==> config.mk <==
export PLATFORM = asap7
export DESIGN_NAME = dmem_arbiter
export DESIGN_NICKNAME = d
export VERILOG_FILES = /design/src/rtl/dmem_arb_pkg.sv /design/src/rtl/rr_arb2.sv /design/src/rtl/dmem_arbiter.sv
export SDC_FILE = /design/constraint.sdc
export NUM_CORES = 1
export LEC_CHECK = 0
export BUFFER_PORTS_ARGS = -buffer_cell BUFx4_ASAP7_75t_R
export CAP_MARGIN = 15
export CORE_MARGIN = 0.5
export CORE_UTILIZATION = 41
export CORNER = WC
export DETAILED_ROUTE_END_ITERATION = 10
export HOLD_SLACK_MARGIN = 6.0
export PLACE_DENSITY = 0.8
export SYNTH_ARGS = -nofsm -noshare
export SYNTH_HDL_FRONTEND = slang
export SYNTH_HIERARCHICAL = 1
export SYNTH_MINIMUM_KEEP_SIZE = 0
export SYNTH_SLANG_ARGS = --single-unit
==> constraint.sdc <==
# times in ps, capacitances in fF
create_clock -name clk -period 390 [get_ports clk]
set_input_delay 58.5 -clock clk [delete_from_list [all_inputs] [get_ports clk]]
set_output_delay 58.5 -clock clk [all_outputs]
set_load 1 [all_outputs]
==> src/rtl/dmem_arb_pkg.sv <==
// Shared types and constants for the data-memory arbiter.
package dmem_arb_pkg;

  typedef enum logic {
    IDLE,
    WAIT
  } state_e;

  localparam logic PORT0 = 1'b0;
  localparam logic PORT1 = 1'b1;

  // Wide enough to hold the largest legal read latency.
  localparam int unsigned LAT_W = 3;

endpackage

==> src/rtl/rr_arb2.sv <==
// Two-input round-robin picker; the port that did not win last time takes a tie.
module rr_arb2
  import dmem_arb_pkg::*;
(
  input  logic [1:0] req,
  input  logic       last,
  input  logic       enable,
  output logic [1:0] gnt
);

  always_comb begin
    gnt = 2'b00;
    if (enable) begin
      if (req == 2'b11) begin
        gnt = (last == PORT1) ? 2'b01 : 2'b10;
      end else begin
        gnt = req;
      end
    end
  end

endmodule

==> src/rtl/dmem_arbiter.sv <==
// Two-port data-memory arbiter: round-robin grant, one outstanding read, per-port read return.
module dmem_arbiter
  import dmem_arb_pkg::*;
#(
  parameter int unsigned ADDR_W   = 32,
  parameter int unsigned DATA_W   = 32,
  parameter int unsigned READ_LAT = 1
) (
  input  logic              clk,
  input  logic              rst_n,
  input  logic              m0_req,
  input  logic              m0_we,
  input  logic [ADDR_W-1:0] m0_adr,
  input  logic [DATA_W-1:0] m0_wdata,
  output logic              m0_gnt,
  output logic              m0_rvalid,
  output logic [DATA_W-1:0] m0_rdata,
  input  logic              m1_req,
  input  logic              m1_we,
  input  logic [ADDR_W-1:0] m1_adr,
  input  logic [DATA_W-1:0] m1_wdata,
  output logic              m1_gnt,
  output logic              m1_rvalid,
  output logic [DATA_W-1:0] m1_rdata,
  output logic              mem_en,
  output logic              mem_we,
  output logic [ADDR_W-1:0] mem_adr,
  output logic [DATA_W-1:0] mem_wdata,
  input  logic [DATA_W-1:0] mem_rdata,
  output logic              busy
);

  state_e           state_q, state_d;
  logic [LAT_W-1:0] cnt_q, cnt_d;
  logic             owner_q, owner_d;
  logic             last_q, last_d;
  logic             rvalid0_q, rvalid1_q;
  logic [DATA_W-1:0] rdata0_q, rdata1_q;
  logic [1:0]       gnt;
  logic             accept, sel, sel_we, capture;

  rr_arb2 u_rr_arb2 (
    .req    ({m1_req, m0_req}),
    .last   (last_q),
    .enable (state_q == IDLE),
    .gnt    (gnt)
  );

  assign m0_gnt = gnt[0];
  assign m1_gnt = gnt[1];
  assign accept = |gnt;
  assign sel    = gnt[1];
  assign sel_we = sel ? m1_we : m0_we;
  assign busy   = (state_q != IDLE) || (m0_req && !m0_gnt);

  // Memory bus is zeroed outside accept cycles so idle traffic is easy to spot.
  always_comb begin
    mem_en    = accept;
    mem_we    = 1'b0;
    mem_adr   = '0;
    mem_wdata = '0;
    if (accept) begin
      mem_we    = sel_we;
      mem_adr   = sel ? m1_adr : m0_adr;
      mem_wdata = sel ? m1_wdata : m0_wdata;
    end
  end

  always_comb begin
    state_d = state_q;
    cnt_d   = cnt_q;
    owner_d = owner_q;
    last_d  = last_q;
    capture = 1'b0;
    unique case (state_q)
      IDLE: begin
        if (accept) begin
          last_d = sel;
          if (!sel_we) begin
            owner_d = sel;
            cnt_d   = LAT_W'(READ_LAT);
            state_d = WAIT;
          end
        end
      end
      WAIT: begin
        if (cnt_q == LAT_W'(1)) begin
          capture = 1'b1;
          cnt_d   = '0;
          state_d = IDLE;
        end else begin
          cnt_d = cnt_q - LAT_W'(1);
        end
      end
      default: state_d = IDLE;
    endcase
  end

  always_ff @(posedge clk or negedge rst_n) begin
    if (!rst_n) begin
      state_q   <= IDLE;
      cnt_q     <= '0;
      owner_q   <= PORT0;
      last_q    <= PORT1;
      rvalid0_q <= 1'b0;
      rvalid1_q <= 1'b0;
      rdata0_q  <= '0;
      rdata1_q  <= '0;
    end else begin
      state_q   <= state_d;
      cnt_q     <= cnt_d;
      owner_q   <= owner_d;
      last_q    <= last_d;
      rvalid0_q <= capture && (owner_q == PORT0);
      rvalid1_q <= capture && (owner_q == PORT1);
      if (capture && (owner_q == PORT0)) rdata0_q <= mem_rdata;
      if (capture && (owner_q == PORT1)) rdata1_q <= mem_rdata;
    end
  end

  assign m0_rvalid = rvalid0_q;
  assign m1_rvalid = rvalid1_q;
  assign m0_rdata  = rdata0_q;
  assign m1_rdata  = rdata1_q;

endmodule

* Yosys cells after proc, flatten, opt, wreduce, memory -nomap -nowiden
Index checks and enable logic that the tools add are counted.
W data, S select, Z words.
** Storage, ports and cells
- Word-level logic and storage cells :: 44
- Bits of input ports :: 166
- Output and inout port bits :: 135
- Register bits :: 72
** Operators by class
- Muxes and demuxes :: 19
- Bitwise operators :: 3
- Reduce and logical (&&, ||, !) cells :: 9
- Equal/unequal tests :: 4
- $add $sub $neg :: 1
** Operators by type and width (number)
- $mux W32 :: 4
- $mux W3 :: 3
- $mux W1 :: 7
- $mux W2 :: 3
- $pmux W3 S2 :: 1
- $ne A2 B2 Y1 const B :: 2
- $reduce_and A2 Y1 :: 2
- $eq A3 B1 Y1 const B :: 1
- $logic_and A1 B1 Y1 :: 3
- $not A1 Y1 :: 3
- $reduce_and A3 Y1 :: 1
- $sub A3 B1 Y3 const B :: 1
- $eq A2 B2 Y1 const B :: 1
- $pmux W1 S2 :: 1
- $reduce_or A2 Y1 :: 1
- $logic_not A1 Y1 :: 1
- $logic_or A1 B1 Y1 :: 1

* Logic depth before layout (Yosys ltp)
Gate-level depths: netlist (run 1).
- Depth in word-level cells :: 7
- Depth in mapped cells :: 8
- Mapped depth without buffers :: 7

* Cells and area by module
Netlist (run 1), hierarchy kept.
** By module, submodules not included
- dmem_arbiter :: cells each 465, instances 1, seq. area each 27.294 sq um, area each 59.516 sq um
- rr_arb2 :: cells each 5, instances 1, seq. area each 0.000 sq um, area each 0.481 sq um

* Worst setup path after synthesis (run 1)
Ideal clock, no wire load.
- Kind :: register to output
- Start point :: register last_q
- End point :: output port mem_adr[0]
- Data arrival time :: 370.4 ps
- Slack :: -38.9 ps
- Stages on the path, launching flop included :: 9
- Buffers on the path :: 2
- Data required time :: 331.5 ps
- Cells stage by stage :: DFFASRHQNx1 > INVx1 > NAND2x1 > AND3x1 > BUFx2 > INVx1 > BUFx2 > AND3x1 > AO21x1
** On the way
- Cells in the longest elaborated chain, start to end :: 5
- Elaborated cells on any way between the ends :: 6
- Those cells by class :: mux (5); reduce/logical (1)
** Ends and longest elaborated chain
- from (decl) :: line dmem_arbiter.sv:36 : logic last_q, last_d;
- from (signal assigned) :: line dmem_arbiter.sv:113 : last_q <= last_d;
- $mux W2 (*) :: line rr_arb2.sv:15 : gnt = (last == PORT1) ? 2'b01 : 2'b10;
- $mux W2 (*) :: line rr_arb2.sv:14 : if (req == 2'b11) begin
- $mux W2 (*) :: line rr_arb2.sv:13 : if (enable) begin
- via m1_gnt :: line dmem_arbiter.sv:22 : output logic m1_gnt,
- $mux W32 / $reduce_or A2 Y1 (equally long branches) :: line dmem_arbiter.sv:64, dmem_arbiter.sv:51
- $mux W32 (*) :: line dmem_arbiter.sv:62 : if (accept) begin
- to (decl) :: line dmem_arbiter.sv:27 : output logic [ADDR_W-1:0] mem_adr,
Mark *: on every way through the listed nets, which the timed path passes. The rest lies on a longest branch.

* Final worst setup path (run 1)
- Start point :: register state_q
- End point :: output port mem_adr[30]
** On the way
- Cells in the longest elaborated chain, start to end :: 3
- Elaborated cells on any way between the ends :: 4
- Those cells by class :: mux (3); reduce/logical (1)
** Ends and longest elaborated chain
- from (decl) :: line dmem_arbiter.sv:33 : state_e state_q, state_d;
- from (signal assigned) :: line dmem_arbiter.sv:110 : state_q <= state_d;
- $mux W2 (*) :: line rr_arb2.sv:13
- $mux W32 / $reduce_or A2 Y1 (equally long branches) :: line dmem_arbiter.sv:64, dmem_arbiter.sv:51
- $mux W32 (*) :: line dmem_arbiter.sv:62
Every way passes the cells marked *; elsewhere a longest branch is shown, timed or not.

==> results.py, run 1 <==
metrics = {
    "clock_network": {
        "cts.path.max_buffers": 2,
        "htreeDepth": 3,
        "cts_buffers": 9,
        "clkTransAtPathRegs_ps": 36,
        "clk_latency_ps": 91,
        "cts.sinks": 72,
        "cts_tree": "built",
        "cts-root-buf": "BUFx4",
    },
    "worst_setup_path": {
        "r2r-start": "last_q$_DFFE_PN1P_",
        "r2r_slack_ps": 3,
        "critPathMaxFanout": 15,
        "critPathRequiredTime_ps": 332,
        "regToRegEndpoint": "state_q$_DFF_PN0_",
        "startpoint_type": "flip-flop",
        "cp.arrival_ps": 444,
        "endpoint_kind": "primary output",
        "crit_type": "reg2out",
        "r2r_cells": 8,
    },
    "cells_and_area": {
        "layout_common_cells": "BUFx4 (284), AO21x1 (91), INVx1 (72), DFFASRHQNx1 (72), TIEHIx1 (72)",
        "nets": 1039,
        "final_common_cell": "BUFx4",
        "layout-drive-gt1-share": 0.567,
        "multi_input_area_um2": 26.0,
        "fill_cells": 715,
        "ff_latch_area_um2": 27.3,
        "fin_cells": 966,
        "diodes": 0,
        "area_growth_pct": 71.2,
    },
    "floorplanning": {
        "pin_count": 301,
        "die_area_um2": 172,
        "coreArea_um2": 143,
        "start_util": 0.419,
        "rows": 44,
        "die_w_um": 13.1,
        "die_h_um": 13.1,
    },
    "run_status": {
        "violations": "setup timing",
        "status": "finished, violations left",
    },
    "detailed_routing": {
        "wl_per_cell_um": 1.92,
        "final_antenna_net_count": 0,
        "viasPerCell": 6.16,
        "vias": 5946,
        "wl_um": 1850,
        "first_iter_violations": 127,
        "first_pass_iters": 4,
        "drc": 0,
    },
    "placement": {
        "dp_hpwl_um": 1440,
        "dp.cells": 918,
        "io_buffers": 300,
        "place.gp.congestion": 0.623,
        "pre_cts_ws_ps": -18.9,
    },
    "min_path": {
        "min_to": "m0_rdata[9]$_DFFE_PN0P_",
        "hp-start": "mem_rdata[9]",
        "worstHoldPathCells": 2,
        "hold_path_class": "in2reg",
    },
    "timing": {
        "hold_viol": 0,
        "setup_viol": 69,
        "final-max-slew-violation-count": 0,
        "period_share": 1.29,
        "slew_headroom": 0.503,
        "max_slew.worst_pin.slew_ps": 159,
        "max_freq_mhz": 1990,
        "rsz0062_at_grt": "yes",
        "period_minus_slack_ps": 502,
        "hold_slack_ps": 12.0,
        "worst_slack_ps": -112,
        "fin_skew_ps": 6.02,
    },
    "synthesis": {
        "synth_area_leaders": "DFFASRHQNx1 (45%), AO21x1 (13%), AND2x2 (9.8%)",
        "syn_area_per_cell_um2": 0.128,
        "synth_cells": 470,
        "yosys.area.top_type": "DFFASRHQNx1",
        "synth_top_cell_area_share": 0.455,
        "yosys.cell_types.count": 25,
        "syn_area_um2": 60.0,
        "ys_warn_count": 33,
        "ys_seq_elements": 72,
        "yosysSeqAreaShare": 0.455,
    },
    "global_routing": {
        "grt_pass1_wl_um": 2790,
        "grt.total_usage": 0.130,
        "grt_start_max_net_pins": 43,
        "grt_pass1_vias": 5947,
        "overflow": 0,
    },
    "power_and_ir_drop": {
        "powerDensity_mw_per_mm2": 11200,
        "swShare": 0.308,
        "switchingPower_mw": 0.354,
        "sequentialPowerShare": 0.258,
        "ir_drop_mv": 3.15,
        "p_clk_frac": 0.105,
        "p_int_mw": 0.794,
        "p_comb_frac": 0.636,
        "p_leak_nw": 1430,
    },
    "job": {
        "maxCapViolCount": 0,
    },
}
## registers in the layout (all words and copies together), names as in the netlist
name	count
m0_rvalid	1
state_q	1
m0_rdata	32
owner_q	1
m1_rvalid	1
last_q	1
cnt_q	3
m1_rdata	32
## critical path, stage by stage (launching register included)
cell	delay, ps
DFFASRHQNx1	106
BUFx3	41
AND3x4	52
INVx8	22
BUFx12f	32
AND3x1	37
AO21x1	25
BUFx4	34
## worst max-delay path by stage
stage	endpoint	slack, ps	startpoint	cells after the start
after detailed placement	mem_wdata[15]	-19	last_q$_DFFE_PN1P_	8
after global placement	mem_wdata[7]	-14	last_q$_DFFE_PN1P_	8
after global routing	mem_adr[10]	-130	state_q$_DFF_PN0_	7
final	mem_adr[30]	-112	state_q$_DFF_PN0_	7
after CTS	mem_wdata[31]	-108	last_q$_DFFE_PN1P_	7
after floorplan	mem_adr[10]	-7	last_q$_DFFE_PN1P_	8
## power by group through the flow
stage | Sequential [mW] | Combinational (mW) | Clock, mW
final | 0.297 | 0.731 | 0.121
after CTS | 0.297 | 0.717 | 0.123
after global routing | 0.300 | 0.760 | 0.128
after detailed placement | 0.302 | 0.680 | 0
after global placement | 0.301 | 0.673 | 0
after floorplan | 0.301 | 0.405 | 0
## kinds of logic (layout without fill, tap and decap cells)
kind of cell | Yosys count | count (layout) | share of synthesized area
buf+inv | 114 | 451 | 0.114
xor+xnor | 1 | 1 | 0.00267
flops | 72 | 72 | 0.455
compound gates | 140 | 140 | 0.219
simple gates | 142 | 142 | 0.209
other cells | 1 | 72 | 0.000729
## timing repair
action	CTS	global route
hold buffers	9	13
resized for setup	50	25
setup buffers	2	2
endpoints found under the setup margin	94	122
pin swaps	1	14
gates cloned	4	2
endpoints found under the hold margin	51	17
## stage by stage
| stage | cell area (µm²) | power, mW | utilization | setup TNS [ps] |
|---|---|---|---|---|
| finish | 103 | 1.15 | 0.718 | -7211 |
| global placement | 95.9 | 0.974 | 0.670 | -713 |
| global route | 103 | 1.19 | 0.718 | -8369 |
| detailed placement | 95.9 | 0.982 | 0.670 | -1047 |
| floorplan | 63.2 | 0.706 | - | -444 |
| CTS | 101 | 1.14 | 0.704 | -7023 |
## final cells by class
class / count / share of cell area
sequential: 72 / 0.266
inverter: 78 / 0.0355
tap: 88 / 0.0250
multi-input combinational: 283 / 0.253
clock inverter: 3 / 0.00241
timing repair buffer: 356 / 0.372
timing repair inverter: 1 / 0.000852
tie: 72 / 0.0307
clock buffer: 13 / 0.0156
## layer usage
metal,vias up,track usage,wire length [µm]
M1,2253,-,-
M2,2966,0.251,533
M3,556,0.255,868
M4,171,0.0807,312
M5,0,0.0550,137
M6,0,0,0
M7,-,0,0
## synth_stat cells
cell          n
AO21x1       91
INVx1        75
DFFASRHQNx1  72
AND2x2       67
AND3x1       64
AO21x2       40
BUFx2        22
BUFx6f        9
BUFx3         5
OA21x2        3
OR2x2         3
AO22x1        2
INVx3         2
NAND2x1       2
OR3x1         2
OR5x2         2
AO32x1        1
AOI22x1       1
INVx2         1
NOR2x1        1
OA211x2       1
OAI22x1       1
OR4x1         1
TIEHIx1       1
XOR2x2        1
Power figures use the tool's default switching activity.
==> run 2: changes to the inputs <==
==> constraint.sdc (replaced) <==
# times in ps, capacitances in fF
create_clock -name clk -period 440 [get_ports clk]
set_input_delay 66 -clock clk [delete_from_list [all_inputs] [get_ports clk]]
set_output_delay 66 -clock clk [all_outputs]
set_load 1 [all_outputs]
==> run 2 against run 1 <==
  * The run still ends with setup timing unresolved
  * Utilization is 1.5 points lower
  * Combinational power is 13% lower
  * Clock skew is 0.66 ps lower
  * Die area stayed put
  * Register-to-register slack worse by 4 ps
  * Largest cell class unchanged
==> results.py, run 2 (same netlist as run 1, synthesis figures left out) <==
metrics = {
    "worst_setup_path": {
        "critPathMaxFanout": 16,
        "endpoint_kind": "primary output",
        "crit_start": "state_q$_DFF_PN0_",
        "r2r-start": "state_q$_DFF_PN0_",
        "r2r_cells": 10,
        "critPathRequiredTime_ps": 374,
        "crit_type": "reg2out",
        "regToRegEndpoint": "cnt_q[1]$_DFFE_PN0P_",
        "crit_end": "mem_wdata[8]",
        "r2r_slack_ps": -0.8,
        "startpoint_type": "flip-flop",
        "cp.arrival_ps": 443,
    },
    "detailed_routing": {
        "wl_per_cell_um": 1.99,
        "first_pass_iters": 4,
        "viasPerCell": 6.33,
        "drc": 0,
        "final_antenna_net_count": 0,
        "m2_length_um": 574,
        "vias": 5983,
        "first_iter_violations": 153,
        "m4_length_um": 277,
        "wl_m3_um": 904,
        "wl_um": 1890,
    },
    "clock_network": {
        "clk_latency_ps": 89,
        "clkTransAtPathRegs_ps": 35,
        "cts-root-buf": "BUFx4",
        "cts_tree": "built",
        "cts_buffers": 9,
        "cts.path.max_buffers": 2,
        "htreeDepth": 3,
        "cts.sinks": 72,
    },
    "global_routing": {
        "overflow": 0,
        "grt.total_usage": 0.129,
        "grt_start_max_net_pins": 72,
        "grt_pass1_wl_um": 2790,
        "grt_pass1_vias": 5944,
    },
    "placement": {
        "dp_hpwl_um": 1410,
        "place.gp.congestion": 0.596,
        "io_buffers": 300,
        "placed_area_um2": 94.6,
        "dp.cells": 907,
    },
    "floorplanning": {
        "die_area_um2": 172,
        "coreArea_um2": 143,
        "pin_count": 301,
        "die_h_um": 13.1,
        "rows": 44,
        "start_util": 0.419,
        "die_w_um": 13.1,
    },
    "timing": {
        "period_share": 1.16,
        "final-max-slew-violation-count": 0,
        "max_slew.worst_pin.slew_ps": 175,
        "rsz0062_at_grt": "yes",
        "hold_viol": 0,
        "hold_slack_ps": 15.2,
        "slew_headroom": 0.454,
        "setup_viol": 69,
        "max_freq_mhz": 1970,
        "worst_slack_ps": -68.6,
        "period_minus_slack_ps": 509,
        "fin_skew_ps": 5.36,
    },
    "cells_and_area": {
        "area_growth_pct": 67.6,
        "fin_cells": 945,
        "layout_common_cells": "BUFx4 (293), AO21x1 (91), INVx1 (73)",
        "layout-drive-gt1-share": 0.557,
        "nets": 1019,
        "diodes": 0,
        "design_area_um2": 101,
        "final_common_cell": "BUFx4",
    },
    "run_status": {
        "status": "finished, violations left",
        "violations": "setup timing",
    },
    "job": {
        "maxCapViolCount": 0,
    },
    "power_and_ir_drop": {
        "p_leak_nw": 1390,
        "ir_drop_mv": 2.60,
        "powerDensity_mw_per_mm2": 9970,
    },
    "min_path": {
        "hold_path_class": "in2reg",
    },
}
-- run 2: routing by layer --
layer / vias up / GRT usage / part of all wire
M7: - / 0 / 0
M6: 0 / 0 / 0
M5: 0 / 0.0506 / 0.068
M4: 163 / 0.0697 / 0.15
M3: 564 / 0.264 / 0.48
M2: 3044 / 0.251 / 0.30
M1: 2212 / - / -
-- run 2: power by group --
part / internal, mW / leakage, nW / total, mW / switching [mW]
logic: 0.399 / 1200 / 0.639 / 0.239
registers: 0.242 / 162 / 0.264 / 0.0216
clock network: 0.0470 / 28.3 / 0.0995 / 0.0524
total: 0.688 / 1390 / 1.00 / 0.313
-- run 2: worst min path at each step --
stage                             start                       end  slack [ps]  cells after the start
3_3_place_gp       cnt_q[1]$_DFFE_PN0P_      cnt_q[1]$_DFFE_PN0P_         101                      1
3_5_place_dp   m1_rdata[28]$_DFFE_PN0P_  m1_rdata[28]$_DFFE_PN0P_         108                      2
2_1_floorplan                     rst_n        last_q$_DFFE_PN1P_          23                      0
6_report                  mem_rdata[25]  m1_rdata[25]$_DFFE_PN0P_          15                      2
5_1_grt                   mem_rdata[24]  m1_rdata[24]$_DFFE_PN0P_           8                      2
4_1_cts                           rst_n  m1_rdata[12]$_DFFE_PN0P_           7                      1
-- run 2: layout make-up --
class                      instances  area [µm²]
fill                             740        42.5
timing repair buffer             335        36.1
sequential                        72        27.3
multi-input combinational        283        26.0
inverter                          78        3.63
tie                               72        3.15
tap                               88        2.57
clock buffer                      11        1.33
clock inverter                     4       0.321
timing repair inverter             2       0.146
-- run 2: through the flow --
step,setup WS [ps],TNS [ps],util,power (mW)
after detailed placement,-10.4,-10.4,0.661,0.861
after CTS,-66.8,-6226,0.684,0.979
after global placement,1.24,0,0.661,0.852
final,-68.6,-3965,0.703,1.00
after floorplan,3.62,0,-,0.624
after global routing,-82.7,-5089,0.703,1.04
-- run 2: critical path: stages (launching register included) --
cell	delay [ps]
DFFASRHQNx1	100
OA211x2	92
BUFx6f	49
AND3x1	29
AO21x1	37
BUFx4	42
-- run 2: timing repair --
action	4_1_cts	5_1_grt
hold endpoints to repair	0	14
pin swaps	14	18
endpoints found under the setup margin	70	133
hold buffers	0	1
setup buffers	6	8
cloned	4	5
resized for setup	29	48
